==> src/rtl/reaction_pkg.sv <==
// Shared definitions for the multi-player reaction timer: state encoding,
// "no best time" marker and LFSR seed/taps.
package reaction_pkg;

   typedef enum logic [2:0] {
      ST_IDLE  = 3'd0,
      ST_WAIT  = 3'd1,
      ST_GO    = 3'd2,
      ST_DONE  = 3'd3,
      ST_ERROR = 3'd4
   } state_t;

   localparam logic [13:0] NO_BEST   = 14'h3FFF;
   localparam logic [15:0] LFSR_SEED = 16'hACE1;
   // taps 16,14,13,11 counted from 1 at the LSB end
   localparam logic [15:0] LFSR_TAPS = 16'hB400;

   function automatic logic [15:0] lfsr_next(input logic [15:0] v);
      return {v[14:0], ^(v & LFSR_TAPS)};
   endfunction

   function automatic logic [1:0] lowest_set(input logic [3:0] v);
      if (v[0])      return 2'd0;
      else if (v[1]) return 2'd1;
      else if (v[2]) return 2'd2;
      else           return 2'd3;
   endfunction

endpackage

==> src/rtl/btn_sync_edge.sv <==
// Two-flop synchroniser plus registered rising-edge detector for one raw button.
module btn_sync_edge (
   input  logic i_clk,
   input  logic i_rst_n,
   input  logic i_btn,
   output logic o_edge
);

   logic       r_sync1;
   logic       r_sync2;
   logic       r_prev;
   logic       r_edge;
   logic [1:0] r_settle;

   // r_prev is held high until the synchroniser has filled, so a button held
   // through reset looks "already pressed" and needs a release first.
   always_ff @(posedge i_clk or negedge i_rst_n) begin
      if (!i_rst_n) begin
         r_sync1  <= 1'b0;
         r_sync2  <= 1'b0;
         r_prev   <= 1'b1;
         r_edge   <= 1'b0;
         r_settle <= 2'b00;
      end else begin
         r_sync1  <= i_btn;
         r_sync2  <= r_sync1;
         r_settle <= {r_settle[0], 1'b1};
         r_prev   <= r_settle[1] ? r_sync2 : 1'b1;
         r_edge   <= r_sync2 & ~r_prev;
      end
   end

   assign o_edge = r_edge;

endmodule

==> src/rtl/multi_reaction_timer.sv <==
// Reaction-time game: random pre-GO delay, per-player reaction timing in ms,
// false-start detection, timeout and best-time tracking.
module multi_reaction_timer
   import reaction_pkg::*;
#(
   parameter int N_PLAYERS       = 2,
   parameter int CLK_PER_MS      = 10000,
   parameter int MIN_DELAY_MS    = 1000,
   parameter int DELAY_SPAN_LOG2 = 11,
   parameter int MAX_MS          = 9999
) (
   input  logic                 i_clk,
   input  logic                 i_rst_n,
   input  logic                 i_start_btn,
   input  logic [N_PLAYERS-1:0] i_react_btn,
   output logic                 o_led,
   output logic [13:0]          o_time_ms,
   output logic [13:0]          o_best_ms,
   output logic [1:0]           o_winner,
   output logic                 o_false_start,
   output logic                 o_timeout,
   output logic                 o_result_valid,
   output logic [2:0]           o_state
);

   localparam int              PW         = $clog2(CLK_PER_MS);
   localparam logic [PW-1:0]   PRESC_LAST = PW'(CLK_PER_MS - 1);
   localparam logic [13:0]     MAX_T      = 14'(MAX_MS);
   localparam logic [15:0]     MIN_D      = 16'(MIN_DELAY_MS);

   state_t               r_state;
   state_t               w_state_next;
   logic [15:0]          r_lfsr;
   logic [15:0]          r_delay;
   logic [PW-1:0]        r_presc;
   logic [13:0]          r_time;
   logic [13:0]          r_best;
   logic [13:0]          w_time_inc;
   logic [1:0]           r_winner;
   logic [1:0]           w_react_idx;
   logic                 r_false_start;
   logic                 r_timeout;
   logic                 r_result_valid;
   logic                 w_start_edge;
   logic                 w_tick;
   logic                 w_react_any;
   logic                 w_entering;
   logic                 w_timeout_hit;
   logic                 w_led;
   logic [N_PLAYERS-1:0] w_react_edge;

   btn_sync_edge u_start_sync (
      .i_clk  (i_clk),
      .i_rst_n(i_rst_n),
      .i_btn  (i_start_btn),
      .o_edge (w_start_edge)
   );

   for (genvar g = 0; g < N_PLAYERS; g++) begin : g_react
      btn_sync_edge u_react_sync (
         .i_clk  (i_clk),
         .i_rst_n(i_rst_n),
         .i_btn  (i_react_btn[g]),
         .o_edge (w_react_edge[g])
      );
   end

   assign w_tick        = (r_presc == PRESC_LAST);
   assign w_react_any   = |w_react_edge;
   assign w_react_idx   = lowest_set(4'(w_react_edge));
   assign w_time_inc    = r_time + 14'd1;
   assign w_timeout_hit = w_tick && (w_time_inc >= MAX_T);
   assign w_entering    = (w_state_next != r_state);

   always_ff @(posedge i_clk or negedge i_rst_n) begin
      if (!i_rst_n) r_state <= ST_IDLE;
      else          r_state <= w_state_next;
   end

   always_comb begin
      w_state_next = r_state;
      w_led        = 1'b0;
      case (r_state)
         ST_IDLE, ST_DONE, ST_ERROR: begin
            if (w_start_edge) w_state_next = ST_WAIT;
         end
         ST_WAIT: begin
            if (w_react_any)        w_state_next = ST_ERROR;
            else if (r_delay == '0) w_state_next = ST_GO;
         end
         ST_GO: begin
            w_led = 1'b1;
            if (w_react_any || w_timeout_hit) w_state_next = ST_DONE;
         end
         default: w_state_next = ST_IDLE;
      endcase
   end

   always_ff @(posedge i_clk or negedge i_rst_n) begin
      if (!i_rst_n) begin
         r_lfsr         <= LFSR_SEED;
         r_presc        <= '0;
         r_delay        <= '0;
         r_time         <= '0;
         r_best         <= NO_BEST;
         r_winner       <= '0;
         r_false_start  <= 1'b0;
         r_timeout      <= 1'b0;
         r_result_valid <= 1'b0;
      end else begin
         r_lfsr         <= lfsr_next(r_lfsr);
         r_result_valid <= w_entering &&
                           (w_state_next == ST_DONE || w_state_next == ST_ERROR);
         // each phase measures from a fresh millisecond boundary
         if (w_entering && (w_state_next == ST_WAIT || w_state_next == ST_GO))
            r_presc <= '0;
         else if (w_tick)
            r_presc <= '0;
         else
            r_presc <= r_presc + 1'b1;

         case (r_state)
            ST_IDLE, ST_DONE, ST_ERROR: begin
               if (w_start_edge) begin
                  r_delay       <= MIN_D + 16'(r_lfsr[DELAY_SPAN_LOG2-1:0]);
                  r_false_start <= 1'b0;
                  r_timeout     <= 1'b0;
               end
            end
            ST_WAIT: begin
               if (w_react_any) begin
                  r_winner      <= w_react_idx;
                  r_false_start <= 1'b1;
               end else if (r_delay == '0) begin
                  r_time <= '0;
               end else if (w_tick) begin
                  r_delay <= r_delay - 16'd1;
               end
            end
            ST_GO: begin
               // a press wins over a coincident tick, so the pre-increment time is kept
               if (w_react_any) begin
                  r_winner <= w_react_idx;
                  if (r_time < r_best) r_best <= r_time;
               end else if (w_timeout_hit) begin
                  r_time    <= MAX_T;
                  r_timeout <= 1'b1;
               end else if (w_tick) begin
                  r_time <= w_time_inc;
               end
            end
            default: ;
         endcase
      end
   end

   assign o_led          = w_led;
   assign o_time_ms      = r_time;
   assign o_best_ms      = r_best;
   assign o_winner       = r_winner;
   assign o_false_start  = r_false_start;
   assign o_timeout      = r_timeout;
   assign o_result_valid = r_result_valid;
   assign o_state        = r_state;

endmodule

==> config.mk <==
export PLATFORM = asap7
export DESIGN_NAME = multi_reaction_timer
export DESIGN_NICKNAME = d
export VERILOG_FILES = /design/src/rtl/reaction_pkg.sv /design/src/rtl/btn_sync_edge.sv /design/src/rtl/multi_reaction_timer.sv
export SDC_FILE = /design/constraint.sdc
export NUM_CORES = 1
export LEC_CHECK = 0
export CORE_UTILIZATION = 35
export CORNER = WC
export DETAILED_ROUTE_END_ITERATION = 10
export DONT_BUFFER_PORTS = 1
export PLACE_DENSITY = 0.48
export SYNTH_ARGS = -nofsm -noshare
export SYNTH_HDL_FRONTEND = slang
export SYNTH_SLANG_ARGS = --single-unit
==> constraint.sdc <==
# times in ps, capacitances in fF
create_clock -name i_clk -period 670 [get_ports i_clk]
set_clock_uncertainty 20 [all_clocks]
set_input_delay 100.5 -clock i_clk [delete_from_list [all_inputs] [get_ports i_clk]]
set_output_delay 100.5 -clock i_clk [all_outputs]
set_load 5 [all_outputs]
==> results_dict.tcl, run 1 <==
set metrics [dict create \
    outcome "finished, violations left" \
    violations "hold timing" \
    drv_cap 0 \
    critPathArrivalTime_ps 682 \
    place_area_sq_um 81.1 \
    finalMaxSlewViolations 0 \
    postCtsSetupRepairBufs 0 \
    ys_seq_area_share_pct 49.3 \
    p_per_area_nw_per_um2 3610 \
    yosys.area.top_type_share_pct 49.3 \
    io_buffers 0 \
    yosysWarnings 1 \
    syn_inst 499 \
    dieArea_sq_um 273 \
    cts_tree "built" \
    place_congestion 0.554 \
    dieHeight_um 16.5 \
    wl_per_cell_um 1.97 \
    synth_seq_cells 96 \
    critPathTopFamily "simple AND/OR/NAND/NOR gates" \
    vias 4993 \
    min_period_ps 630 \
    start_util_pct 35.6 \
    drive_gt1_share_pct 24.5 \
    slowest_stage "DFFASRHQNx1" \
    critical_path_buf_inv_count 0 \
    clkSlewWorstSetupHoldPaths_ps 48 \
    cpPeakStageDelay_ps 115 \
    detail-route-antenna-nets 0 \
    fin_util_pct 40.6 \
    rsz0062_at_grt "false" \
    routed_wl_um 1440 \
    path_cells "OR4x2 > OR4x2 > OR3x1 > OR2x2 > OR3x1 > OR2x2 > XOR2x2 > AND4x2" \
    grt-ovfl-total 0 \
    reg2reg_slack_ps 40 \
    drt_iter0_drc 79 \
    antenna_cells 0 \
    grt_first_pass_wirelength_um 2280 \
    nets 624 \
    synth_common_cells "DFFASRHQNx1, INVx1, AO21x1" \
    critPathLaunchType "flop" \
    relSlewSlack_pct 11.0 \
    coreArea_sq_um 207 \
    max-vdd-ir-drop_mv 1.19 \
    dieWidth_um 16.5 \
    cellLeakagePower_nw 890 \
    syn_avg_cell_area_sq_um 0.148 \
    min_path_type "primary input to asynchronous set/reset pin" \
    end_kind "flop" \
    cp_data_required_time_ps 722 \
    grt_max_degree 97 \
    drc 0 \
    hold_viol 10 \
    finalCritPeriodShare_pct 94.0 \
    tns_ps 0 \
    cts_hold_buf 10 \
    htreeDepth 3 \
    insertion_delay_ps 99 \
    async_reset_ff_share_pct 100 \
    whs_ps -7.05 \
    yosysTopAreaCell "DFFASRHQNx1" \
    max_freq_mhz 1590 \
    setup_viol 0 \
    syn_to_final_growth_pct 13.9 \
    groute.usage.overall_pct 6.63 \
    grt_pass1_vias 4495 \
    clock_sinks 96 \
    synth.distinct_cells 40 \
    cts_root_buffer "BUFx4" \
    cts_buffers 9 \
    place_hpwl_um 1010 \
    synth.area.top_cells "DFFASRHQNx1, AO21x1, INVx1" \
    cp_max_fo 4 \
    post-synth-top-count-cell "DFFASRHQNx1" \
    design_area_sq_um 84.0 \
    firstDrtPassIters 4 \
    fp-row-count 53 \
    syn_area_sq_um 73.8 \
    via_per_inst 6.84 \
    worst_pin_slew_ps 285 \
    ios 42 \
    synth_ff_type "DFFASRHQNx1" \
    cts_buffer_depth 2 \
    path_class "flop to flop" \
]
kinds of logic after synthesis:
logic type	after synthesis	share of synthesized area [%]
AND/OR/NAND/NOR	148	18.6
flip-flops	96	49.3
adder cells (fa/ha/maj)	1	0.178
buffers and inverters	100	7.31
XOR/XNOR	16	3.48
AO/OA/AOI/OAI	137	21.0
other	1	0.0593
through the flow:
step | setup WS, ps | cells | hold slack [ps] | power, mW
after floorplan | 33.9 | 595 | 37.7 | 0.208
after global placement | 52.0 | 704 | 44.9 | 0.220
after detailed placement | 45.1 | 704 | 45.8 | 0.221
after CTS | 39.7 | 730 | 9.14 | 0.306
after global routing | 28.1 | 730 | 6.70 | 0.316
final | 40.0 | 730 | -7.05 | 0.303
layout by cell type, fill, tap and decap left out, drive strengths merged, types with 2 or more instances in the layout:
cell type   n
AOI21       5
OR2        10
OR4         9
AND4       15
OAI22       5
OA22        2
OA211       8
OR3        22
NAND2      25
OAI21      15
NOR3        3
AND5        3
XNOR2       7
BUF        50
INV        78
AO32        7
OA21       26
XOR2        9
AOI22      21
AO22        4
AND3       36
DFFASRHQN  96
AND2       17
AO21       41
TIEHI      97
NOR2        7
cell type report:
cell class | count | area [sq um]
Tap cell | 106 | 3.09
Clock buffer | 10 | 1.12
Tie cell | 97 | 4.24
Clock inverter | 6 | 0.933
Sequential cell | 96 | 36.4
Multi-Input combinational cell | 302 | 32.0
Timing Repair Buffer | 40 | 3.05
Inverter | 73 | 3.22
Fill cell | 1024 | 123
where the power goes:
group | leakage (nW) | switching (mW) | total (mW) | internal, mW
clock network | 32.1 | 0.0521 | 0.0820 | 0.0298
registers | 192 | 0.0151 | 0.126 | 0.111
logic | 665 | 0.0541 | 0.0955 | 0.0407
sequential cells by signal, summed over array words and instances, names as in the netlist, 3 cells and up:
register,count
o_best_ms,14
o_state,3
o_time_ms,14
r_delay,16
r_lfsr,16
r_presc,14
worst register-to-register path: stages (launching register included):
cell and delay (ps):
DFFASRHQNx1 115, OR4x2 78, OR4x2 83, OR3x1 60, OR2x2 47, OR3x1 57
OR2x2 44, XOR2x2 49, AND4x2 50
routing by layer:
layer / wire length (um) / up-vias / global-route usage, %
M5: 35 / 0 / 1.82
M4: 101 / 32 / 2.17
M7: 0 / - / 0
M6: 0 / 0 / 0
M3: 690 / 199 / 12.8
M2: 612 / 2901 / 15.8
M1: - / 1861 / -
final timing paths:
| path | end | startpoint | cells past startpoint |
|---|---|---|---|
| worst max-delay path | r_presc[13] | r_presc[2] | 8 |
| worst min-delay path | o_time_ms[8] | i_rst_n | 1 |
| worst max register to register | r_presc[13] | r_presc[2] | 8 |
| worst min register to register | r_lfsr[15] | r_lfsr[14] | 1 |
| max in group asynchronous | r_lfsr[5] | i_rst_n | 1 |
| min in group i_clk | g_react[1].u_react_sync.r_sync1 | i_react_btn[1] | 3 |
No activity file was read; power rests on OpenSTA's default activity.
==> inputs of run 2 (changes only) <==
PLACE_DENSITY = 0.6   (was 0.48)
==> results_dict.tcl, run 2 (same netlist as run 1, synthesis figures left out) <==
set metrics [dict create \
    cp_data_required_time_ps 550 \
    cts_tree "built" \
    grt_first_pass_wirelength_um 2210 \
    final_common_cell "TIEHIx1" \
    fillers 1006 \
    fp-row-count 53 \
    grt-ovfl-total 0 \
    power.total_mw 0.296 \
    firstDrtPassIters 4 \
    place_congestion 0.555 \
    dieHeight_um 16.5 \
    finalCritPeriodShare_pct 95.2 \
    multi_input_comb_area_sq_um 32.0 \
    max-vdd-ir-drop_mv 1.30 \
    hold_viol 0 \
    nets 621 \
    min_path_type "primary input to asynchronous set/reset pin" \
    critPathLaunchType "flop" \
    tns_ps 0 \
    cp_max_fo 16 \
    finalMaxSlewViolations 0 \
    reg_top3 "r_delay x16, r_lfsr x16" \
    rsz0062_at_grt "false" \
    htreeDepth 3 \
    path_cells "INVx2 > OR3x1 > INVx2 > BUFx2" \
    worst_pin_slew_ps 239 \
    routed_wl_um 1370 \
    slowest_stage "DFFASRHQNx1" \
    coreArea_sq_um 207 \
    via_per_inst 6.77 \
    r2r-start "r_presc[2]" \
    crit_start "o_state[0]" \
    relSlewSlack_pct 25.5 \
    place_hpwl_um 985 \
    grt_pass1_vias 4489 \
    groute.usage.overall_pct 6.36 \
    outcome "completed" \
    min_period_ps 638 \
    drv_cap 0 \
    syn_to_final_growth_pct 13.1 \
    cts_buffers 9 \
    clkSlewWorstSetupHoldPaths_ps 40 \
    drc 0 \
    cts_root_buffer "BUFx4" \
    clock_sinks 96 \
    drt_iter0_drc 130 \
    vias 4922 \
    cellLeakagePower_nw 881 \
    cpPeakStageDelay_ps 135 \
    path_class "flop to output pin" \
    cp_common_cell "INVx2" \
    dieArea_sq_um 273 \
    grt_max_degree 97 \
    start_util_pct 35.6 \
    critPathArrivalTime_ps 518 \
    end_kind "output pin" \
    dieWidth_um 16.5 \
    drive_gt1_share_pct 24.2 \
    insertion_delay_ps 97 \
    timing.reg2reg.worst_path_depth 8 \
    io_buffers 0 \
    layout_common_cells "TIEHIx1, DFFASRHQNx1, INVx1, AO21x1, BUFx2" \
    antenna_cells 0 \
    max_freq_mhz 1570 \
    regArea_sq_um 36.4 \
    setup_viol 0 \
    p_per_area_nw_per_um2 3550 \
    detail-route-antenna-nets 0 \
    ios 42 \
    cts_buffer_depth 2 \
    wl_per_cell_um 1.89 \
]
run 2: cell types whose count changed in the layout (fill, tap and decap cells not counted), sizes merged:
cell     before  now
INV          78   76
CKINVDC       1    0
run 2: per-layer routing:
layer,vias to the layer above,GRT usage (%),wire (um)
M7,-,0,0
M6,0,0,0
M5,0,1.72,37
M4,38,2.36,126
M3,269,12.4,665
M2,2760,14.7,541
M1,1855,-,-
run 2: power by group:
| part | switching, mW | internal, mW |
|---|---|---|
| clock network | 0.0436 | 0.0321 |
| registers | 0.0160 | 0.111 |
| logic | 0.0526 | 0.0402 |
| total | 0.112 | 0.183 |
run 2: area by class of cell:
class / instances / share of cell area, %
inverter: 73 / 3.86
clock buffer: 13 / 1.73
tap: 106 / 3.70
multi-input combinational: 302 / 38.3
clock inverter: 3 / 0.349
tie: 97 / 5.08
sequential: 96 / 43.6
timing repair buffer: 37 / 3.39
run 2: final timing paths:
path,end,slack (ps)
max,o_led,32
min,o_time_ms[0],12
max reg2reg,r_presc[13],40
min reg2reg,u_start_sync.r_sync2,46
max in group asynchronous,o_best_ms[12],503
min in group i_clk,u_start_sync.r_sync1,30
run 2: through the flow:
| step | util (%) | std cells | area (sq um) | setup WS, ps | hold WS [ps] |
|---|---|---|---|---|---|
| 2_1_floorplan | - | 595 | 78.0 | 33.9 | 37.7 |
| 3_3_place_gp | 39.1 | 701 | 80.9 | 53.5 | 47.4 |
| 3_5_place_dp | 39.1 | 701 | 80.9 | 46.2 | 48.4 |
| 4_1_cts | 40.2 | 725 | 83.3 | 28.6 | 1.20 |
| 5_1_grt | 40.3 | 727 | 83.5 | 9.44 | 6.10 |
| 6_report | 40.3 | 727 | 83.5 | 31.9 | 11.9 |
run 2: repair_timing:
action | 4_1_cts | 5_1_grt
hold buffers | 8 | 2
setup buffers | 0 | 0
endpoints found under the hold margin | 99 | 2
run 2: critical path: cells and delay by family (launching register included):
kind / cells / cell delay [ps]
buffers and inverters: 3 / 203
AND/OR/NAND/NOR: 1 / 79
flip-flops: 1 / 135
==> inputs of run 3 (changes only) <==
CORE_UTILIZATION = 55   (was 35)
PLACE_DENSITY = 0.82   (was 0.6)
==> results_dict.tcl, run 3 (same netlist as run 1, synthesis figures left out) <==
set metrics [dict create \
    outcome "completed" \
    reg_top3 "r_delay x16, r_lfsr x16" \
    cellLeakagePower_nw 884 \
    place_hpwl_um 935 \
    dieArea_sq_um 184 \
    worst_pin_slew_ps 222 \
    final_common_cell "TIEHIx1" \
    max-vdd-ir-drop_mv 1.64 \
    syn_to_final_growth_pct 12.4 \
    grt_max_degree 97 \
    clock_sinks 96 \
    antenna_cells 0 \
    timing.final.ws_setup_ps 43.3 \
    clkSlewWorstSetupHoldPaths_ps 41 \
    drive_gt1_share_pct 24.3 \
    path_class "flop to flop" \
    nets 622 \
    cp_data_required_time_ps 720 \
    layout_common_cells "TIEHIx1, DFFASRHQNx1, INVx1, AO21x1" \
    vias 5028 \
    drt_iter0_drc 77 \
    detail-route-antenna-nets 0 \
    postCtsSetupRepairBufs 0 \
    grt_pass1_vias 4503 \
    cts_buffers 9 \
    dieWidth_um 13.6 \
    dieHeight_um 13.6 \
    start_util_pct 56.3 \
    cts_buffer_depth 2 \
    via_per_inst 7.12 \
    wl_m2_um 449 \
    drc 0 \
    cts_hold_buf 7 \
    cts_root_buffer "BUFx4" \
    end_kind "flop" \
    finalMaxSlewViolations 0 \
    drv_cap 0 \
    hold_viol 0 \
    wl_per_cell_um 1.84 \
    min_path_type "primary input to asynchronous set/reset pin" \
    m4_length_um 148 \
    p_per_area_nw_per_um2 3600 \
    firstDrtPassIters 4 \
    critPathArrivalTime_ps 677 \
    cp_max_fo 4 \
    relSlewSlack_pct 30.5 \
    fp-row-count 42 \
    tns_ps 0 \
    htreeDepth 3 \
    power.total_mw 0.299 \
    max_freq_mhz 1600 \
    groute.usage.overall_pct 8.96 \
    post-place-ws_ps 46.2 \
    cts_tree "built" \
    dr_wl_m3_um 669 \
    insertion_delay_ps 98 \
    critPathLaunchType "flop" \
    coreArea_sq_um 131 \
    ios 42 \
    min_period_ps 627 \
    routed_wl_um 1300 \
    rsz0062_at_grt "false" \
    place_congestion 0.577 \
    grt_first_pass_wirelength_um 2110 \
    io_buffers 0 \
    whs_ps 20.1 \
    grt-ovfl-total 0 \
    finalCritPeriodShare_pct 93.5 \
    setup_viol 0 \
]
## run 3: changes by cell type in the layout (fill, tap and decap cells not counted), sizes merged
cell  previous run  this run
INV             76        77
## run 3: stage by stage
step	cells	util [%]	instance area, sq um
2_1_floorplan	595	-	78.0
3_3_place_gp	679	61.2	80.3
3_5_place_dp	679	61.2	80.3
4_1_cts	702	63.1	82.7
5_1_grt	706	63.3	83.0
6_report	706	63.3	83.0
## run 3: area by class of cell
class / count / area [sq um]
fill: 627 / 48.1
tap: 84 / 2.45
clock inverter: 4 / 0.292
multi-input combinational: 302 / 32.0
tie: 97 / 4.24
timing repair buffer: 38 / 2.90
clock buffer: 12 / 1.50
sequential: 96 / 36.4
inverter: 73 / 3.22
## run 3: path summary, 6_finish.rpt
kind	start	endpoint	slack, ps	depth (start not counted)
min reg2reg	u_start_sync.r_sync1	u_start_sync.r_sync2	38	1
max in group asynchronous	i_rst_n	o_best_ms[12]	479	2
max reg2reg	r_presc[2]	r_presc[13]	43	8
min in group i_clk	i_react_btn[0]	g_react[0].u_react_sync.r_sync1	30	3
max	r_presc[2]	r_presc[13]	43	8
min	i_rst_n	g_react[0].u_react_sync.r_settle[1]	20	2
## run 3: power breakdown
| part | leakage [nW] | switching [mW] | internal (mW) |
|---|---|---|---|
| clock network | 30.9 | 0.0433 | 0.0346 |
| logic | 660 | 0.0530 | 0.0404 |
| registers | 192 | 0.0159 | 0.111 |
| total | 884 | 0.112 | 0.186 |
## run 3: critical path, cell delays in order (launching register included)
cell         delay (ps)
DFFASRHQNx1         113
OR4x2                78
OR4x2                83
OR3x1                59
OR2x2                47
OR3x1                57
OR2x2                45
XOR2x2               50
AND4x2               50
## run 3: per-layer routing
metal | GRT usage [%] | share of wire (%)
M2 | 20.0 | 35
M3 | 18.4 | 52
M4 | 3.56 | 11
M5 | 1.93 | 2.2
M6 | 0 | 0
M7 | 0 | 0
